Note: the PDK is modified. The flow below ran on ASAP7 with modified .lib files, in which the cells' delays, pin capacitances and power were randomly rescaled. The results are therefore not those of the original ASAP7. The other PDK files (.lef, .gds, wire RC) are unchanged.

File: config.mk
export PLATFORM = asap7
export DESIGN_NAME = pipe_hazard_ctrl
export DESIGN_NICKNAME = d
export VERILOG_FILES = /design/src/rtl/pipe_ctrl_pkg.sv /design/src/rtl/hazard_fwd_cmp.sv /design/src/rtl/pipe_hazard_ctrl.sv
export SDC_FILE = /design/constraint.sdc
export NUM_CORES = 1
export LEC_CHECK = 0
export BUFFER_PORTS_ARGS = -buffer_cell BUFx4_ASAP7_75t_R
export CORE_AREA = 2 2 12 12.2
export CORNER = TC
export DETAILED_ROUTE_END_ITERATION = 6
export DIE_AREA = 0 0 14 14.2
export PLACE_DENSITY = 0.45
export SYNTH_ARGS = -nofsm -noshare
export SYNTH_HDL_FRONTEND = slang
export SYNTH_SLANG_ARGS = --single-unit
export TC_NLDM_LIB_FILES = /design/modified/asap7sc7p5t_AO_RVT_TT_nldm_211120.lib /design/modified/asap7sc7p5t_INVBUF_RVT_TT_nldm_220122.lib /design/modified/asap7sc7p5t_OA_RVT_TT_nldm_211120.lib /design/modified/asap7sc7p5t_SIMPLE_RVT_TT_nldm_211120.lib /design/modified/asap7sc7p5t_SEQ_RVT_TT_nldm_220123.lib
File: constraint.sdc
# times in ps, capacitances in fF
create_clock -name clk -period 690 [get_ports clk]
set_clock_uncertainty 15 [all_clocks]
set_input_delay 69 -clock clk [delete_from_list [all_inputs] [get_ports clk]]
set_output_delay 69 -clock clk [all_outputs]
set_load 1 [all_outputs]
File: src/rtl/pipe_ctrl_pkg.sv
// Shared types for the pipeline hazard controller: FSM states, forward selects
// and the destination-scoreboard entry mirrored from the EX/WB buffers.
package pipe_ctrl_pkg;

    // Widest register index the scoreboard can hold; narrower indices are zero-extended.
    localparam int SB_RD_W = 8;

    typedef enum logic [1:0] {
        RUN            = 2'b00,
        MC_WAIT        = 2'b01,
        MC_ERR_RECOVER = 2'b10
    } ctrl_state_e;

    typedef enum logic [1:0] {
        FWD_RF = 2'b00,
        FWD_EX = 2'b01,
        FWD_WB = 2'b10
    } fwd_sel_e;

    typedef struct packed {
        logic [SB_RD_W-1:0] rd;
        logic               wr;
        logic               ld;
    } sb_entry_t;

    // x0 is hardwired, so it never produces a dependency.
    function automatic logic sb_match(input logic [SB_RD_W-1:0] rd, input logic wr,
                                      input logic [SB_RD_W-1:0] idx);
        return wr && (idx != '0) && (rd == idx);
    endfunction

endpackage

File: src/rtl/hazard_fwd_cmp.sv
// Per-operand dependency check against the EX and WB scoreboard entries:
// picks the forward source and flags a load-use hit on the EX entry.
module hazard_fwd_cmp
    import pipe_ctrl_pkg::*;
#(
    parameter int REG_AW = 5
) (
    input  logic [REG_AW-1:0]  src,
    input  logic               used,
    input  sb_entry_t          ex_ent,
    input  logic [SB_RD_W-1:0] wb_rd,
    input  logic               wb_wr,
    output fwd_sel_e           fwd,
    output logic               load_hit
);

    logic [SB_RD_W-1:0] idx;
    logic               ex_hit;
    logic               wb_hit;

    assign idx      = SB_RD_W'(src);
    assign ex_hit   = used && sb_match(ex_ent.rd, ex_ent.wr, idx);
    assign wb_hit   = used && sb_match(wb_rd, wb_wr, idx);
    assign load_hit = ex_hit && ex_ent.ld;

    // The younger EX result wins over WB.
    always_comb begin
        fwd = FWD_RF;
        if (ex_hit) begin
            fwd = FWD_EX;
        end else if (wb_hit) begin
            fwd = FWD_WB;
        end
    end

endmodule

File: src/rtl/pipe_hazard_ctrl.sv
// Stall/flush/forward controller with EX/WB destination scoreboard and a
// multi-cycle EX sequencer guarded by a timeout watchdog.
module pipe_hazard_ctrl
    import pipe_ctrl_pkg::*;
#(
    parameter int REG_AW     = 5,
    parameter int MC_TIMEOUT = 64,
    parameter int CNT_W      = $clog2(MC_TIMEOUT + 1)
) (
    input  logic              clk,
    input  logic              rst,
    input  logic [REG_AW-1:0] id_rs1,
    input  logic [REG_AW-1:0] id_rs2,
    input  logic              id_rs1_used,
    input  logic              id_rs2_used,
    input  logic [REG_AW-1:0] id_rd,
    input  logic              id_reg_wr,
    input  logic              id_is_load,
    input  logic              id_is_mc,
    input  logic              mc_done,
    input  logic              ex_br_taken,
    output logic              pc_en,
    output logic              ifid_en,
    output logic              ifid_flush,
    output logic              idex_flush,
    output logic              ex_en,
    output logic [1:0]        fwd_a,
    output logic [1:0]        fwd_b,
    output logic              mc_start,
    output logic              mc_err,
    output logic [1:0]        ctrl_state
);

    ctrl_state_e        state_reg, state_next;
    sb_entry_t          ex_reg, ex_next;
    logic [SB_RD_W-1:0] wb_rd_reg;
    logic               wb_wr_reg;
    logic [CNT_W-1:0]   cnt_reg, cnt_next, cnt_inc;
    logic               err_reg, err_next;

    logic [REG_AW-1:0]  src_idx  [2];
    logic               src_used [2];
    fwd_sel_e           src_fwd  [2];
    logic               src_ld   [2];
    logic               load_use;

    logic pc_en_c, ifid_en_c, ifid_flush_c, idex_flush_c, ex_en_c, mc_start_c;

    assign src_idx[0]  = id_rs1;
    assign src_idx[1]  = id_rs2;
    assign src_used[0] = id_rs1_used;
    assign src_used[1] = id_rs2_used;

    for (genvar gi = 0; gi < 2; gi++) begin : g_src
        hazard_fwd_cmp #(.REG_AW(REG_AW)) u_cmp (
            .src      (src_idx[gi]),
            .used     (src_used[gi]),
            .ex_ent   (ex_reg),
            .wb_rd    (wb_rd_reg),
            .wb_wr    (wb_wr_reg),
            .fwd      (src_fwd[gi]),
            .load_hit (src_ld[gi])
        );
    end

    assign load_use = src_ld[0] | src_ld[1];
    assign cnt_inc  = cnt_reg + CNT_W'(1);

    always_comb begin
        state_next   = state_reg;
        cnt_next     = cnt_reg;
        err_next     = err_reg;
        pc_en_c      = 1'b1;
        ifid_en_c    = 1'b1;
        ifid_flush_c = 1'b0;
        idex_flush_c = 1'b0;
        ex_en_c      = 1'b1;
        mc_start_c   = 1'b0;
        case (state_reg)
            RUN: begin
                if (ex_br_taken) begin
                    ifid_flush_c = 1'b1;
                    idex_flush_c = 1'b1;
                end else if (load_use) begin
                    pc_en_c      = 1'b0;
                    ifid_en_c    = 1'b0;
                    idex_flush_c = 1'b1;
                end else if (id_is_mc) begin
                    mc_start_c = 1'b1;
                    cnt_next   = '0;
                    state_next = MC_WAIT;
                end
            end
            MC_WAIT: begin
                pc_en_c   = 1'b0;
                ifid_en_c = 1'b0;
                ex_en_c   = 1'b0;
                cnt_next  = cnt_inc;
                if (mc_done) begin
                    ex_en_c    = 1'b1;
                    state_next = RUN;
                end else if (cnt_inc == CNT_W'(MC_TIMEOUT)) begin
                    err_next   = 1'b1;
                    state_next = MC_ERR_RECOVER;
                end
            end
            MC_ERR_RECOVER: begin
                // Hold fetch/decode while the killed mc op is replaced by a bubble.
                pc_en_c      = 1'b0;
                ifid_en_c    = 1'b0;
                idex_flush_c = 1'b1;
                state_next   = RUN;
            end
            default: state_next = RUN;
        endcase
    end

    always_comb begin
        ex_next    = '0;
        ex_next.rd = SB_RD_W'(id_rd);
        ex_next.wr = id_reg_wr & ~idex_flush_c;
        ex_next.ld = id_is_load & ~idex_flush_c;
    end

    always_ff @(posedge clk or posedge rst) begin
        if (rst) begin
            state_reg <= RUN;
            ex_reg    <= '0;
            wb_rd_reg <= '0;
            wb_wr_reg <= 1'b0;
            cnt_reg   <= '0;
            err_reg   <= 1'b0;
        end else begin
            state_reg <= state_next;
            cnt_reg   <= cnt_next;
            err_reg   <= err_next;
            if (ex_en_c) begin
                ex_reg    <= ex_next;
                wb_rd_reg <= ex_reg.rd;
                wb_wr_reg <= ex_reg.wr;
            end
        end
    end

    // Outputs are forced to their idle values for as long as reset is held.
    assign pc_en      = pc_en_c | rst;
    assign ifid_en    = ifid_en_c | rst;
    assign ex_en      = ex_en_c | rst;
    assign ifid_flush = ifid_flush_c & ~rst;
    assign idex_flush = idex_flush_c & ~rst;
    assign mc_start   = mc_start_c & ~rst;
    assign fwd_a      = rst ? 2'b00 : src_fwd[0];
    assign fwd_b      = rst ? 2'b00 : src_fwd[1];
    assign mc_err     = err_reg;
    assign ctrl_state = state_reg;

endmodule

File: asap7_excerpts/config.mk
# Excerpt of asap7/config.mk
# The design's config.mk overrides what is set with ?=.
export DONT_USE_CELLS          = *x1p*_ASAP7* *xp*_ASAP7*
export DONT_USE_CELLS          += SDF* ICG*
export MIN_ROUTING_LAYER       ?= M2
export MIN_CLK_ROUTING_LAYER   ?= M4
export MAX_ROUTING_LAYER       ?= M7
File: asap7_excerpts/tech.lef
# Excerpt of asap7/lef/asap7_tech_1x_201209.lef
LAYER M2
  TYPE ROUTING ;
  DIRECTION HORIZONTAL ;
  WIDTH 0.018 ;
  PITCH 0.045 0.036 ;
END M2
LAYER M3
  TYPE ROUTING ;
  DIRECTION VERTICAL ;
  PITCH 0.036 ;
  WIDTH 0.018 ;
END M3
LAYER M4
  TYPE ROUTING ;
  DIRECTION HORIZONTAL ;
  PITCH 0.048 ;
  WIDTH 0.024 ;
END M4
LAYER M5
  TYPE ROUTING ;
  DIRECTION VERTICAL ;
  PITCH 0.048 ;
  WIDTH 0.024 ;
END M5
LAYER M6
  TYPE ROUTING ;
  DIRECTION HORIZONTAL ;
  PITCH 0.064 ;
  WIDTH 0.032 ;
END M6
LAYER M7
  TYPE ROUTING ;
  DIRECTION VERTICAL ;
  PITCH 0.064 ;
  WIDTH 0.032 ;
  TYPE ROUTING ;
  DIRECTION VERTICAL ;
END M7
# Excerpt of asap7/lef/asap7sc7p5t_28_R_1x_220121a.lef
SITE asap7sc7p5t
  CLASS CORE ;
  SIZE 0.054 BY 0.270 ;
END asap7sc7p5t
File: asap7_excerpts/setRC.tcl
# Excerpt of asap7/setRC.tcl
# Resistance in kohm and capacitance in fF, per um of wire. Final timing uses extracted values instead.
set_layer_rc -layer M2 -resistance 4.62311E-02 -capacitance 1.84542E-01
set_layer_rc -layer M3 -resistance 3.63251E-02 -capacitance 1.53955E-01
set_layer_rc -layer M4 -resistance 2.03083E-02 -capacitance 1.89434E-01
set_layer_rc -layer M5 -resistance 1.93005E-02 -capacitance 1.71593E-01
set_layer_rc -layer M6 -resistance 1.18619E-02 -capacitance 1.76146E-01
set_layer_rc -layer M7 -resistance 1.25311E-02 -capacitance 1.47030E-01
set_wire_rc -signal -resistance 3.23151E-02 -capacitance 1.73323E-01
set_wire_rc -clock -resistance 5.13971E-02 -capacitance 1.44549E-01
File: asap7_excerpts/modified/cells.lib
/* Modified .lib (not the original ASAP7 values) */
/* Excerpt of the modified library that the flow read. Cells: for some kinds of gate, the type with
   the most total area after synthesis (run 1). Some cells of the worst setup path after layout (run
   1) are included. Some of that path's arcs have their delay table, with only the index points near
   the path's slews and loads. Of an arc's conditions, only those that set its delay on the path are
   kept. The other tables are samples, cut to their first index points. Units and nominal
   conditions, the same in each file, are given once. Everything else is left out. */
/* /design/modified/asap7sc7p5t_AO_RVT_TT_nldm_211120.lib (modified) */
library (asap7sc7p5t_AO_RVT_TT_nldm_211120) {
  delay_model : table_lookup;
  capacitive_load_unit (1,ff);
  leakage_power_unit : "1pW";
  time_unit : "1ps";
  voltage_unit : "1V";
  input_threshold_pct_fall : 50;
  input_threshold_pct_rise : 50;
  nom_voltage : 0.7;
  output_threshold_pct_fall : 50;
  output_threshold_pct_rise : 50;
  slew_lower_threshold_pct_fall : 10;
  slew_lower_threshold_pct_rise : 10;
  slew_upper_threshold_pct_fall : 90;
  slew_upper_threshold_pct_rise : 90;
  lu_table_template (delay_template_7x7_x1) {
    variable_1 : input_net_transition;
    variable_2 : total_output_net_capacitance;
  }
  power_lut_template (power_template_7x7_x1) {
    variable_1 : input_transition_time;
    variable_2 : total_output_net_capacitance;
  }
  cell (AO21x2_ASAP7_75t_R) {
    area : 0.10206;
    pin (Y) {
      direction : output;
      function : "(A1 * A2) + (B)";
      max_capacitance : 92.16;
      timing () {
        related_pin : "A1";
        timing_sense : positive_unate;
        timing_type : combinational;
        cell_fall (delay_template_7x7_x1) {
          index_1 ("40, 80");
          index_2 ("2.88, 5.76");
          values ( \
            "59.5364, 68.4008", \
            "74.3129, 83.4809" \
          );
        }
      }
    }
    pin (A1) {
      direction : input;
      capacitance : 0.506268;
    }
    pin (A2) {
      direction : input;
      capacitance : 0.520338;
    }
    pin (B) {
      direction : input;
      capacitance : 0.520926;
    }
  }
  cell (AOI21x1_ASAP7_75t_R) {
    area : 0.11664;
    leakage_power () {
      value : 264.075;
    }
    pin (Y) {
      direction : output;
      function : "(!A1 * !B) + (!A2 * !B)";
      max_capacitance : 23.04;
      internal_power () {
        related_pin : "B";
        when : "(!A1 * !A2)";
        rise_power (power_template_7x7_x1) {
          index_1 ("5, 10");
          index_2 ("0.36, 0.72");
          values ( \
            "0.334827, 0.340037", \
            "0.327244, 0.333724" \
          );
        }
      }
    }
    pin (A1) {
      direction : input;
      capacitance : 1.01239;
    }
    pin (A2) {
      direction : input;
      capacitance : 0.876593;
    }
    pin (B) {
      direction : input;
      capacitance : 1.03228;
    }
  }
}
/* /design/modified/asap7sc7p5t_INVBUF_RVT_TT_nldm_220122.lib (modified) */
library (asap7sc7p5t_INVBUF_RVT_TT_nldm_211120) {
  lu_table_template (delay_template_7x7_x1) {
    variable_1 : input_net_transition;
    variable_2 : total_output_net_capacitance;
  }
  cell (BUFx2_ASAP7_75t_R) {
    area : 0.0729;
    leakage_power () {
      value : 178.718;
    }
    pin (Y) {
      direction : output;
      function : "A";
      max_capacitance : 92.16;
    }
    pin (A) {
      direction : input;
      capacitance : 0.598392;
    }
  }
  cell (BUFx4_ASAP7_75t_R) {
    area : 0.10206;
    pin (Y) {
      direction : output;
      function : "A";
      max_capacitance : 184.32;
      timing () {
        related_pin : "A";
        timing_sense : positive_unate;
        timing_type : combinational;
        cell_fall (delay_template_7x7_x1) {
          index_1 ("5, 10, 20");
          index_2 ("2.88, 5.76");
          values ( \
            "25.1849, 28.6855", \
            "26.7783, 30.2585", \
            "30.2136, 33.7058" \
          );
        }
      }
    }
    pin (A) {
      direction : input;
      capacitance : 0.603401;
    }
  }
  cell (INVx1_ASAP7_75t_R) {
    area : 0.04374;
    leakage_power () {
      value : 65.4833;
    }
    pin (Y) {
      direction : output;
      function : "!A";
      max_capacitance : 46.08;
      timing () {
        related_pin : "A";
        timing_sense : negative_unate;
        timing_type : combinational;
        cell_rise (delay_template_7x7_x1) {
          index_1 ("5, 10");
          index_2 ("0.72, 1.44");
          values ( \
            "7.73601, 11.0222", \
            "9.74328, 13.0098" \
          );
        }
      }
    }
    pin (A) {
      direction : input;
      capacitance : 0.576533;
    }
  }
}
/* /design/modified/asap7sc7p5t_OA_RVT_TT_nldm_211120.lib (modified) */
library (asap7sc7p5t_OA_RVT_TT_nldm_211120) {
  lu_table_template (delay_template_7x7_x1) {
    variable_1 : input_net_transition;
    variable_2 : total_output_net_capacitance;
  }
  cell (OA21x2_ASAP7_75t_R) {
    area : 0.10206;
    leakage_power () {
      value : 343.196;
    }
    pin (Y) {
      direction : output;
      function : "(A1 * B) + (A2 * B)";
      max_capacitance : 92.16;
      timing () {
        related_pin : "A1";
        timing_sense : positive_unate;
        timing_type : combinational;
        cell_rise (delay_template_7x7_x1) {
          index_1 ("5, 10, 20");
          index_2 ("1.44, 2.88");
          values ( \
            "22.297, 26.1955", \
            "23.9047, 27.8005", \
            "27.404, 31.2406" \
          );
        }
      }
    }
    pin (A1) {
      direction : input;
      capacitance : 0.449294;
    }
    pin (A2) {
      direction : input;
      capacitance : 0.473762;
    }
    pin (B) {
      direction : input;
      capacitance : 0.46385;
    }
  }
}
/* /design/modified/asap7sc7p5t_SIMPLE_RVT_TT_nldm_211120.lib (modified) */
library (asap7sc7p5t_SIMPLE_RVT_TT_nldm_211120) {
  lu_table_template (delay_template_7x7_x1) {
    variable_1 : input_net_transition;
    variable_2 : total_output_net_capacitance;
  }
  power_lut_template (power_template_7x7_x1) {
    variable_1 : input_transition_time;
    variable_2 : total_output_net_capacitance;
  }
  cell (AND2x2_ASAP7_75t_R) {
    area : 0.08748;
    leakage_power () {
      value : 233.666;
    }
    pin (Y) {
      direction : output;
      function : "(A * B)";
      max_capacitance : 92.16;
      timing () {
        related_pin : "A";
        timing_sense : positive_unate;
        timing_type : combinational;
        cell_rise (delay_template_7x7_x1) {
          index_1 ("5, 10, 20");
          index_2 ("1.44, 2.88, 5.76");
          values ( \
            "19.2292, 22.775, 28.9356", \
            "20.4278, 23.963, 30.1472", \
            "22.7123, 26.2414, 32.4099" \
          );
        }
      }
    }
    pin (A) {
      direction : input;
      capacitance : 0.449493;
    }
    pin (B) {
      direction : input;
      capacitance : 0.489479;
    }
  }
  cell (NAND2x1_ASAP7_75t_R) {
    area : 0.08748;
    leakage_power () {
      value : 109.483;
    }
    pin (Y) {
      direction : output;
      function : "(!A) + (!B)";
      max_capacitance : 46.08;
      timing () {
        related_pin : "A";
        timing_sense : negative_unate;
        timing_type : combinational;
        cell_rise (delay_template_7x7_x1) {
          index_1 ("5, 10");
          index_2 ("0.72, 1.44");
          values ( \
            "11.5186, 14.8088", \
            "13.4227, 16.8209" \
          );
        }
      }
    }
    pin (A) {
      direction : input;
      capacitance : 1.0991;
    }
    pin (B) {
      direction : input;
      capacitance : 1.09927;
    }
  }
  cell (NOR2x1_ASAP7_75t_R) {
    area : 0.08748;
    leakage_power () {
      value : 79.6009;
    }
    pin (Y) {
      direction : output;
      function : "(!A * !B)";
      max_capacitance : 46.08;
      timing () {
        related_pin : "A";
        timing_sense : negative_unate;
        timing_type : combinational;
        cell_rise (delay_template_7x7_x1) {
          index_1 ("5, 10, 20");
          index_2 ("0.72, 1.44, 2.88");
          values ( \
            "15.2887, 19.9104, 29.0153", \
            "17.7655, 22.4238, 31.576", \
            "21.6981, 26.8815, 36.0828" \
          );
        }
      }
    }
    pin (A) {
      direction : input;
      capacitance : 0.821115;
    }
    pin (B) {
      direction : input;
      capacitance : 0.834088;
    }
  }
  cell (OR4x1_ASAP7_75t_R) {
    area : 0.10206;
    leakage_power () {
      value : 181.207;
    }
    pin (Y) {
      direction : output;
      function : "(A) + (B) + (C) + (D)";
      max_capacitance : 46.08;
      timing () {
        related_pin : "C";
        timing_sense : positive_unate;
        timing_type : combinational;
        cell_fall (delay_template_7x7_x1) {
          index_1 ("10, 20, 40");
          index_2 ("0.72, 1.44, 2.88, 5.76");
          values ( \
            "54.0523, 59.9955, 69.6414, 85.7521", \
            "57.0038, 62.9692, 72.589, 88.715", \
            "62.6369, 68.5832, 78.1874, 94.2811" \
          );
        }
      }
    }
    pin (A) {
      direction : input;
      capacitance : 0.465016;
    }
    pin (B) {
      direction : input;
      capacitance : 0.430447;
    }
    pin (C) {
      direction : input;
      capacitance : 0.427266;
    }
    pin (D) {
      direction : input;
      capacitance : 0.442441;
    }
  }
  cell (TIEHIx1_ASAP7_75t_R) {
    area : 0.04374;
    leakage_power () {
      value : 1.54323;
    }
    pin (H) {
      direction : output;
      function : "1";
    }
  }
  cell (XNOR2x2_ASAP7_75t_R) {
    area : 0.16038;
    leakage_power () {
      value : 267.287;
    }
    pin (Y) {
      direction : output;
      function : "(A * B) + (!A * !B)";
      max_capacitance : 92.16;
      timing () {
        related_pin : "A";
        timing_sense : negative_unate;
        timing_type : combinational;
        when : "!B";
        cell_fall (delay_template_7x7_x1) {
          index_1 ("20, 40, 80, 160");
          index_2 ("1.44, 2.88");
          values ( \
            "49.3302, 53.9583", \
            "55.2964, 59.9306", \
            "63.6483, 68.265", \
            "75.3436, 79.9736" \
          );
        }
      }
      internal_power () {
        related_pin : "B";
        when : "!A";
        rise_power (power_template_7x7_x1) {
          index_1 ("5, 10, 20");
          index_2 ("1.44, 2.88");
          values ( \
            "0.377062, 0.383097", \
            "0.374014, 0.379799", \
            "0.369525, 0.37531" \
          );
        }
      }
    }
    pin (A) {
      direction : input;
      capacitance : 0.836483;
    }
    pin (B) {
      direction : input;
      capacitance : 0.808699;
    }
  }
}
/* /design/modified/asap7sc7p5t_SEQ_RVT_TT_nldm_220123.lib (modified) */
library (asap7sc7p5t_SEQ_RVT_TT_nldm_220123) {
  lu_table_template (delay_template_7x7) {
    variable_1 : input_net_transition;
    variable_2 : total_output_net_capacitance;
  }
  power_lut_template (passive_power_template_7x1) {
    variable_1 : input_transition_time;
  }
  cell (DFFASRHQNx1_ASAP7_75t_R) {
    area : 0.37908;
    leakage_power () {
      value : 559.797;
    }
    pin (QN) {
      direction : output;
      function : "IQN";
      max_capacitance : 46.08;
      timing () {
        related_pin : "CLK";
        timing_sense : non_unate;
        timing_type : rising_edge;
        cell_rise (delay_template_7x7) {
          index_1 ("40, 80");
          index_2 ("1.44, 2.88, 5.76");
          values ( \
            "73.1733, 82.4781, 97.8549", \
            "81.7871, 91.0918, 106.468" \
          );
        }
      }
    }
    pin (CLK) {
      direction : input;
      capacitance : 0.439754;
      internal_power () {
        when : "(!D * !RESETN * !SETN * !QN)";
        rise_power (passive_power_template_7x1) {
          index_1 ("5, 10, 20");
          values ( \
            "0.309736, 0.306365, 0.300704" \
          );
        }
      }
    }
    pin (D) {
      direction : input;
      capacitance : 0.533595;
    }
    pin (RESETN) {
      direction : input;
      capacitance : 0.7028;
    }
    pin (SETN) {
      direction : input;
      capacitance : 1.02548;
    }
    ff (IQN,IQNN) {
      clear : "!SETN";
      clocked_on : "CLK";
      next_state : "!D";
      preset : "!RESETN";
    }
  }
}
(results with the modified .lib)
The excerpt's cells in the synthesized netlist (run 1):

Cells by type
* DFFASRHQNx1: count 23, total area 8.719 sq um
* XNOR2x2: count 11, total area 1.764 sq um
* AOI21x1: count 9, total area 1.050 sq um
* NAND2x1: count 12, total area 1.050 sq um
* AND2x2: count 10, total area 0.875 sq um
* OA21x2: count 8, total area 0.816 sq um
* OR4x1: count 7, total area 0.714 sq um
* INVx1: count 11, total area 0.481 sq um
* NOR2x1: count 5, total area 0.437 sq um
* BUFx2: count 5, total area 0.364 sq um
* AO21x2: count 2, total area 0.204 sq um
* TIEHIx1: count 1, total area 0.044 sq um
* types not in the excerpt (13): count 48, total area 5.584 sq um
* total: count 152, total area 22.103 sq um

Slew, load and delay along the final worst setup path (run 1):

With extracted wires. A load is pins plus wire; the timer also models wire resistance, so a delay can differ from the table's value at that load.

* path type: register to output
* launch clock arrival: 48.4 ps

Arcs
* DFFASRHQNx1: pins CLK to QN, edges rise to rise, input wire delay 0.0 ps, input slew 41.0 ps, load 3.67 fF, cell delay 86.8 ps
* XNOR2x2: pins A to Y, edges rise to fall, input wire delay 0.4 ps, input slew 51.3 ps, load 0.53 fF, cell delay 54.7 ps
* OR4x1: pins C to Y, edges fall to fall, input wire delay 0.0 ps, input slew 12.1 ps, load 0.48 fF, cell delay 52.6 ps
* OR4x1: pins C to Y, edges fall to fall, input wire delay 0.0 ps, input slew 17.5 ps, load 3.13 fF, cell delay 73.1 ps
* AO21x2: pins A1 to Y, edges fall to fall, input wire delay 0.4 ps, input slew 45.8 ps, load 3.20 fF, cell delay 62.5 ps
* OR3x1: pins C to Y, edges fall to fall, input wire delay 0.4 ps, input slew 28.0 ps, load 0.59 fF, cell delay 46.7 ps
* AO21x2: pins A2 to Y, edges fall to fall, input wire delay 0.0 ps, input slew 16.7 ps, load 1.40 fF, cell delay 41.4 ps
* BUFx4: pins A to Y, edges fall to fall, input wire delay 0.1 ps, input slew 17.1 ps, load 1.61 fF, cell delay 27.6 ps

* arrival time: 495.5 ps
* required time: 606.0 ps
* slack: 110.5 ps

(results with the modified .lib)
==> flow_summary_export.csv, run 1 <==
group,metric,value,unit
synth,synth_seq_cells,23,
worst_setup_path,crit_path_end,"pc_en",
layout,mostFrequentLayoutCells,"36 x BUFx4, 23 x DFFASRHQNx1, 23 x TIEHIx1",
floorplanning,die_y,14.2,um
sta,fin_hold_ws,24.4,ps
place,detailedPlacementHpwl,442,um
synth,synthCells,152,
place,gp_congestion,0.504,
sta,finalSetupTns,0,ps
clock_network,cts_hold_repair.buffers,0,
floorplanning,initial_core_util,0.223,
worst_setup_path,cp_num_buf_inv,1,
grt,first_global_vias,1488,
layout,drive_gt1_frac,0.414,
layout,layout.nets,235,
drt,wl_m2,221,um
sta,tightest_slew,234,ps
synth,synth_warnings,1,
worst_setup_path,critical_path.top_delay_family,"simple AND/OR/NAND/NOR gates",
worst_setup_path,critPathLaunch,"ex_reg[5]",
worst_setup_path,r2r-start,"ex_reg[5]",
power_and_ir_drop,ir_drop,0.785,mV
floorplanning,rows,37,
worst_setup_path,path_class,"reg -> out",
layout,final_common_cell,"BUFx4",
drt,wl_m4,54,um
sta,period_share,0.840,
floorplanning,dieArea,199,sq um
hold_path,hold_path_class,"in -> reg",
outcome,status,"finished, final reports clean",
sta,period_minus_slack,580,ps
clock_network,clkTransAtPathRegs,41,ps
grt,grt_use_total,0.0335,
drt,avgViaCountPerCell,5.60,
power_and_ir_drop,powerDensity,3760,mW/mm^2
clock_network,clk_latency,49,ps
worst_setup_path,required,606,ps
worst_setup_path,cp_cell_sequence,"XNOR2x2 > OR4x1 > OR4x1 > AO21x2 > OR3x1 > AO21x2 > BUFx4",
grt,grt_overflow,0,
clock_network,cts_made_buffers,3,
clock_network,cts_tree,"done",
worst_setup_path,cp_data_arrival_time,496,ps
worst_setup_path,crit_path_top_delay_cell,"DFFASRHQNx1",
synth,syn_avg_cell_area,0.145,sq um
floorplanning,core,99.3,sq um
drt,routed.top_layer,"M5",
worst_setup_path,reg2reg_to,"ex_reg[0]",
layout,antenna_cells,0,
floorplanning,io_pins,37,
drt,routed_wl,541,um
clock_network,clock_path_buffers,2,
worst_setup_path,start_kind,"flop",
floorplanning,fp.dieW,14,um
sta,hold_viol_final,0,
worst_setup_path,reg2regPathDepth,6,
synth,yosysSeqAreaShare,0.394,
worst_setup_path,cp_max_fo,5,
drt,drt_iter0_markers,33,
worst_setup_path,cpPeakStageDelay,87,ps
drt,m3_length,240,um
sta,max-slew-margin-rel,0.268,
synth,synthDistinctLibCells,25,
clock_network,cts.sinks,23,
power_and_ir_drop,leakagePower,32.3,nW
clock_network,htree_levels,1,
drt,wire_per_inst,1.90,um
drt,dr.pass1.iters,3,
sta,final-setup-viol-count,0,
flow_run,maxCapViolations,0,
drt,routed-via-count,1589,
layout,area_growth,31.1,%
synth,synth_area,22.1,sq um
grt,grt_max_degree,26,
worst_setup_path,crit_path_end_kind,"primary output",
worst_setup_path,r2r_slack,249,ps
drt,drc,0,
sta,rsz0062_at_grt,"false",
worst_setup_path,critical_path_cell_count,7,
place,port_buffers,36,
sta,clock.fmax,1.73,GHz
clock_network,cts_root_buffer,"BUFx2",
drt,ant_nets,0,
grt,grt_pass1_wl,825,um
clock_network,post-cts-setup-buffers,0,
clock_network,cts_resized,0,
sta,drv_slew,0,
[power by group]
part           switching [mW]  internal [mW]  total [mW]
registers             0.00824         0.0453      0.0536
clock network          0.0128        0.00789      0.0207
logic                  0.0141         0.0207      0.0348
total                  0.0351         0.0740       0.109
[worst min-delay path by stage]
stage / from / end / slack [ps] / cells after the start
finish: id_rd[4] / ex_reg[6] / 24 / 2
global route: id_rd[1] / ex_reg[3] / 21 / 2
CTS: id_rd[4] / ex_reg[6] / 23 / 2
detailed placement: cnt_reg[2] / cnt_reg[2] / 55 / 1
global placement: cnt_reg[2] / cnt_reg[2] / 54 / 1
floorplan: cnt_reg[2] / cnt_reg[2] / 51 / 1
[metrics by stage]
step	setup WS [ps]	instance area, sq um	total power, mW	std cells	util
finish	110	29.0	0.109	284	0.292
global route	93.1	29.0	0.114	284	0.292
CTS	107	29.0	0.111	284	0.292
detailed placement	166	28.6	0.0903	280	0.288
global placement	167	28.6	0.0903	280	0.288
floorplan	196	23.1	0.0807	174	-
[layer usage]
metal	GRT usage	vias up
M7	0	-
M6	0	0
M5	0.0101	0
M4	0.0167	19
M3	0.0607	72
M2	0.0768	882
M1	-	616
[synth_stat cells]
| cell | instances | area [sq um] |
|---|---|---|
| AND2x2 | 10 | 0.875 |
| AND3x1 | 4 | 0.350 |
| AND4x1 | 6 | 0.612 |
| AND5x1 | 1 | 0.117 |
| AO21x1 | 6 | 0.525 |
| AO21x2 | 2 | 0.204 |
| AO22x1 | 1 | 0.131 |
| AO22x2 | 2 | 0.292 |
| AOI211x1 | 1 | 0.175 |
| AOI21x1 | 9 | 1.05 |
| AOI22x1 | 1 | 0.146 |
| BUFx2 | 5 | 0.365 |
| DFFASRHQNx1 | 23 | 8.72 |
| INVx1 | 11 | 0.481 |
| NAND2x1 | 12 | 1.05 |
| NOR2x1 | 5 | 0.437 |
| OA21x2 | 8 | 0.816 |
| OAI21x1 | 6 | 0.700 |
| OR2x2 | 3 | 0.262 |
| OR3x1 | 5 | 0.437 |
| OR4x1 | 7 | 0.714 |
| OR5x1 | 2 | 0.233 |
| TIEHIx1 | 1 | 0.0437 |
| XNOR2x2 | 11 | 1.76 |
| XOR2x2 | 10 | 1.60 |
[worst reg2reg max path, stage by stage (launching register included)]
cell and delay [ps]:
DFFASRHQNx1 87, XNOR2x2 55, OR4x1 53, OR4x1 73
AO21x2 63, AO21x1 46, AO22x2 47
[cell type report]
class | count | area, sq um
well taps | 74 | 2.16
fillers | 477 | 70.3
multi-input cells | 112 | 12.5
clock buffers | 4 | 0.365
repair buffers | 37 | 3.76
tie cells | 23 | 1.01
flip-flops and latches | 23 | 8.72
inverters | 11 | 0.481
[cell families (layout without fill, tap and decap cells)]
logic type / Yosys count / in the layout / share of synthesized area
DFF: 23 / 23 / 0.394
other: 1 / 23 / 0.00198
and+or+nand+nor: 55 / 55 / 0.230
AOI/OAI and AO/OA: 36 / 36 / 0.183
xor gates and xnor gates: 21 / 21 / 0.152
buffers and inverters: 16 / 52 / 0.0383
(Power assumes the default switching activity.)
==> inputs of run 2 (changes only) <==
--- a/config.mk
+++ b/config.mk
@@ -10,7 +10,7 @@
 export CORNER = TC
 export DETAILED_ROUTE_END_ITERATION = 6
 export DIE_AREA = 0 0 14 14.2
-export PLACE_DENSITY = 0.45
+export PLACE_DENSITY = 0.47
 export SYNTH_ARGS = -nofsm -noshare
 export SYNTH_HDL_FRONTEND = slang
 export SYNTH_SLANG_ARGS = --single-unit
==> constraint.sdc (replaced) <==
# times in ps, capacitances in fF
create_clock -name clk -period 480 [get_ports clk]
set_clock_uncertainty 15 [all_clocks]
set_input_delay 48 -clock clk [delete_from_list [all_inputs] [get_ports clk]]
set_output_delay 48 -clock clk [all_outputs]
set_load 1 [all_outputs]
(results with the modified .lib)
==> run 2 against run 1 <==
- the flow now finishes with violations (negative setup slack)
- clock power rose by 43%
- largest cell class unchanged
- largest power group unchanged
- sequential power rose by 43%
- cell count rose by 4.9%
- worst setup slack got worse by 150 ps
- worst hold slack got worse by 18 ps
- combinational power rose by 54%
==> flow_summary_export.csv, run 2 (synthesized netlist as in run 1, its figures left out) <==
group,metric,value,unit
clock_network,cts_made_buffers,3,
sta,period_minus_slack,522,ps
worst_setup_path,cp_max_fo,3,
worst_setup_path,required,417,ps
power_and_ir_drop,ir_drop,1.05,mV
place,detailedPlacementHpwl,447,um
power_and_ir_drop,internal_power,0.108,mW
layout,regArea,8.72,sq um
grt,first_global_vias,1609,
drt,ant_nets,0,
worst_setup_path,cp_data_arrival_time,459,ps
layout,mostFrequentLayoutCells,"32 x BUFx4, 23 x DFFASRHQNx1, 23 x TIEHIx1",
hold_path,hold_path_class,"in -> reg",
worst_setup_path,path_class,"reg -> out",
flow_run,maxCapViolations,0,
layout,stdcell_count,298,
floorplanning,initial_core_util,0.223,
power_and_ir_drop,p_clk_frac,0.185,
clock_network,cts_tree,"done",
drt,routed_wl,560,um
clock_network,cts_root_buffer,"BUFx2",
floorplanning,core,99.3,sq um
floorplanning,fp.dieW,14,um
layout,final_common_cell,"BUFx4",
layout,final_util,0.306,
sta,fin_hold_ws,6.44,ps
power_and_ir_drop,p_switching,0.0509,mW
floorplanning,dieArea,199,sq um
sta,hold_viol_final,0,
drt,drt_iter0_markers,40,
sta,finalSetupTns,-93.2,ps
worst_setup_path,reg2regPathDepth,7,
place,port_buffers,36,
worst_setup_path,start_kind,"flop",
layout,layout.nets,249,
layout,fillers,501,
grt,grt_max_degree,21,
clock_network,cts.sinks,23,
power_and_ir_drop,p_total,0.159,mW
clock_network,clk_latency,48,ps
outcome,violations,"negative setup slack",
sta,clock.fmax,1.91,GHz
layout,drive_gt1_frac,0.455,
drt,wire_per_inst,1.88,um
drt,avgViaCountPerCell,5.50,
power_and_ir_drop,powerDensity,5240,mW/mm^2
clock_network,htree_levels,1,
sta,tightest_slew,83.7,ps
grt,grt_overflow,0,
power_and_ir_drop,swShare,0.319,
power_and_ir_drop,pwr-share-seq,0.479,
drt,routed-via-count,1638,
sta,worst_slack,-42.3,ps
place,place_inst,288,
floorplanning,die_y,14.2,um
layout,multi_input_area,12.7,sq um
layout,area_growth,37.5,%
outcome,status,"finished, violations left",
hold_path,min_delay_path_depth,2,
place,gp_congestion,0.522,
sta,rsz0062_at_grt,"true",
sta,final-setup-viol-count,3,
floorplanning,rows,37,
drt,drc,0,
clock_network,clkTransAtPathRegs,39,ps
drt,dr.pass1.iters,2,
power_and_ir_drop,leakagePower,34.9,nW
worst_setup_path,crit_path_end_kind,"primary output",
sta,drv_slew,0,
grt,grt_use_total,0.0342,
power_and_ir_drop,pwr-share-comb,0.336,
grt,grt_pass1_wl,853,um
sta,max-slew-margin-rel,0.739,
layout,antenna_cells,0,
floorplanning,io_pins,37,
sta,period_share,1.09,
clock_network,clock_path_buffers,2,
-- run 2: changes by cell type in the layout (fill, tap and decap cells not counted), moves of 2 or more --
cell and delta:
BUFx2 +5, BUFx3 +9, BUFx4 -4, BUFx4f +2
-- run 2: metrics by stage --
stage | instance area (sq um) | worst slack (ps)
2_1_floorplan | 23.1 | 7.04
3_3_place_gp | 29.3 | 17.8
3_5_place_dp | 29.3 | 13.4
6_report | 30.4 | -42.3
5_1_grt | 30.4 | -61.7
4_1_cts | 30.1 | -49.0
-- run 2: area by class of cell --
cell class                 instances  area share
clock buffer                       4      0.0120
inverter                          11      0.0158
multi-input combinational        112       0.417
sequential                        23       0.287
tap                               74      0.0710
tie                               23      0.0331
timing repair buffer              51       0.165
-- run 2: repair_timing --
item                                    in CTS  in global routing
pin swaps                                    9                  6
endpoints found under the setup margin       4                  4
setup buffers                                1                  0
hold buffers                                 1                  4
resized for setup                            6                  0
hold endpoints to repair                     3                  4
-- run 2: final timing paths --
check | start | endpoint | slack (ps)
max | ex_reg[6] | pc_en | -42
min | id_rd[4] | ex_reg[6] | 6
max reg2reg | ex_reg[5] | cnt_reg[4] | 53
min reg2reg | cnt_reg[2] | cnt_reg[2] | 51
max in group asynchronous | rst | ex_reg[6] | 358
min in group asynchronous | rst | cnt_reg[3] | 15
-- run 2: power groups by stage --
stage / Combinational (mW) / Sequential, mW / Clock (mW)
2_1_floorplan: 0.0389 / 0.0772 / 0
3_3_place_gp: 0.0523 / 0.0784 / 0
3_5_place_dp: 0.0524 / 0.0785 / 0
4_1_cts: 0.0535 / 0.0765 / 0.0314
5_1_grt: 0.0565 / 0.0776 / 0.0329
6_report: 0.0535 / 0.0764 / 0.0295
-- run 2: critical path, stage by stage (launching register included) --
cell and delay, ps:
DFFASRHQNx1 81, XNOR2x2 51, OR4x1 55, OR4x1 63, AO21x2 48, OR3x1 43, AO21x2 47, BUFx4f 22
-- run 2: per-layer routing --
| metal | GRT usage | vias to the layer above | wire (um) |
|---|---|---|---|
| M5 | 0.0122 | 0 | 24 |
| M1 | - | 644 | - |
| M3 | 0.0661 | 69 | 261 |
| M4 | 0.0163 | 20 | 47 |
| M6 | 0 | 0 | 0 |
| M2 | 0.0727 | 905 | 227 |
| M7 | 0 | - | 0 |
==> inputs of run 3 (changes only) <==
==> constraint.sdc (replaced) <==
# times in ps, capacitances in fF
create_clock -name clk -period 450 [get_ports clk]
set_clock_uncertainty 15 [all_clocks]
set_input_delay 45 -clock clk [delete_from_list [all_inputs] [get_ports clk]]
set_output_delay 45 -clock clk [all_outputs]
set_load 1 [all_outputs]
(results with the modified .lib)
==> run 3 against run 2 <==
- the run still ends with negative setup slack unresolved
- register-to-register slack lost 40 ps
- non-clock buffer count grew 2
- clock power grew 6.8%
- die area is the same
- core utilization grew 0.13 points
- critical path type unchanged
- design area grew 0.43%
- sequential power grew 6.9%
- combinational power grew 6.5%
- wire length shrank 3.9%
- worst setup slack lost 26 ps
- global-route usage shrank 0.13 points
==> flow_summary_export.csv, run 3 (synthesized netlist as in run 1, its figures left out) <==
group,metric,value,unit
worst_setup_path,required,390,ps
floorplanning,io_pins,37,
hold_path,hold_path_class,"in -> async",
worst_setup_path,critical_path.top_delay_family,"simple AND/OR/NAND/NOR gates",
layout,mostFrequentLayoutCells,"34 x BUFx4, 23 x DFFASRHQNx1, 23 x TIEHIx1",
place,place_inst,289,
drt,avgViaCountPerCell,5.45,
sta,finalSetupTns,-198,ps
outcome,status,"finished, violations left",
power_and_ir_drop,p_switching,0.0544,mW
grt,first_global_vias,1587,
worst_setup_path,crit_path_end_kind,"primary output",
power_and_ir_drop,pwr-share-seq,0.480,
clock_network,cts_tree,"done",
layout,final_common_cell,"BUFx4",
drt,routed.top_layer,"M5",
floorplanning,die_y,14.2,um
floorplanning,initial_core_util,0.223,
power_and_ir_drop,swShare,0.320,
grt,grt_overflow,0,
power_and_ir_drop,leakagePower,35.1,nW
power_and_ir_drop,internal_power,0.116,mW
power_and_ir_drop,ir_drop,1.62,mV
sta,final-setup-viol-count,4,
sta,max-slew-margin-rel,0.735,
layout,layout.nets,251,
worst_setup_path,cp_max_fo,3,
sta,fin_hold_ws,16.1,ps
clock_network,htree_levels,1,
sta,period_minus_slack,518,ps
layout,stdcell_count,300,
worst_setup_path,cpPeakStageDelay,80,ps
sta,tightest_slew,84.9,ps
worst_setup_path,start_kind,"flop",
drt,dr.pass1.iters,2,
layout,area_growth,38.1,%
flow_run,maxCapViolations,0,
drt,routed_wl,538,um
place,dpl_cell_area,29.4,sq um
clock_network,clk_latency,48,ps
drt,wl_m2,227,um
power_and_ir_drop,powerDensity,5580,mW/mm^2
worst_setup_path,path_class,"reg -> out",
worst_setup_path,cp_cell_sequence,"XNOR2x2 > OR4x1 > OR4x1 > AO21x2 > OR3x1 > AO21x2 > BUFx4",
drt,drt_iter0_markers,62,
clock_network,clock_path_buffers,2,
grt,grt_use_total,0.0329,
outcome,violations,"negative setup slack",
layout,final_cell_area,30.5,sq um
clock_network,cts_root_buffer,"BUFx2",
layout,antenna_cells,0,
worst_setup_path,cp_data_arrival_time,458,ps
sta,clock.fmax,1.93,GHz
power_and_ir_drop,p_clk_frac,0.185,
worst_setup_path,cp_num_buf_inv,1,
sta,drv_slew,0,
place,detailedPlacementHpwl,436,um
clock_network,cts_made_buffers,3,
grt,grt_pass1_wl,836,um
sta,worst_slack,-68.3,ps
grt,grt_max_degree,22,
floorplanning,rows,37,
layout,drive_gt1_frac,0.460,
floorplanning,core,99.3,sq um
sta,rsz0062_at_grt,"true",
floorplanning,fp.dieW,14,um
drt,drc,0,
drt,ant_nets,0,
power_and_ir_drop,pwr-share-comb,0.335,
place,port_buffers,36,
place,gp_congestion,0.526,
sta,period_share,1.15,
worst_setup_path,crit_path_top_delay_cell,"DFFASRHQNx1",
clock_network,cts.sinks,23,
drt,wl_m4,35,um
layout,final_util,0.308,
power_and_ir_drop,p_total,0.170,mW
drt,wire_per_inst,1.79,um
drt,routed-via-count,1634,
drt,m3_length,247,um
floorplanning,dieArea,199,sq um
place,pre_cts_ws,-8.46,ps
clock_network,clkTransAtPathRegs,41,ps
sta,hold_viol_final,0,
-- run 3: cell types whose count changed in the layout (fill, tap and decap cells not counted), sizes merged --
| cell | delta |
|---|---|
| BUF | +2 |
-- run 3: layer usage --
layer / global-route usage / vias up
M1: - / 648
M2: 0.0741 / 911
M3: 0.0633 / 53
M4: 0.0135 / 22
M5: 0.00948 / 0
M6: 0 / 0
M7: 0 / -
-- run 3: cell type report --
cell class | count | area [sq um]
sequential | 23 | 8.72
tap | 74 | 2.16
tie | 23 | 1.01
clock buffer | 4 | 0.365
inverter | 11 | 0.481
multi-input combinational | 112 | 12.7
fill | 498 | 68.7
timing repair buffer | 53 | 5.13
-- run 3: final timing paths --
kind,from,slack [ps],depth (start not counted),end
setup / recovery,ex_reg[2],-68,7,pc_en
hold / removal,rst,16,3,ctrl_state[1]
setup reg to reg,ex_reg[2],13,8,cnt_reg[6]
hold reg to reg,cnt_reg[2],52,1,cnt_reg[2]
max in group asynchronous,rst,325,4,cnt_reg[2]
min in group clk,id_rd[1],17,3,ex_reg[3]
-- run 3: worst reg2reg max path: cells and delay by family, from the launching register on --
kind	cells	stage delay [ps]
simple gates	2	117
compound gates	3	111
flops	1	80
buf+inv	2	41
xor+xnor	1	51
-- run 3: power groups by stage --
| stage | Combinational, mW | Sequential, mW | Clock [mW] |
|---|---|---|---|
| floorplan | 0.0415 | 0.0823 | 0 |
| global placement | 0.0560 | 0.0837 | 0 |
| detailed placement | 0.0560 | 0.0838 | 0 |
| CTS | 0.0567 | 0.0818 | 0.0329 |
| global route | 0.0603 | 0.0827 | 0.0342 |
| finish | 0.0570 | 0.0817 | 0.0315 |
-- run 3: timing repair --
item | 4_1_cts | 5_1_grt
pin swaps | 6 | 4
hold buffers | 1 | 5
setup buffers | 0 | 1
setup endpoints to repair | 4 | 4
hold endpoints to repair | 5 | 5
gates resized for setup | 4 | 0
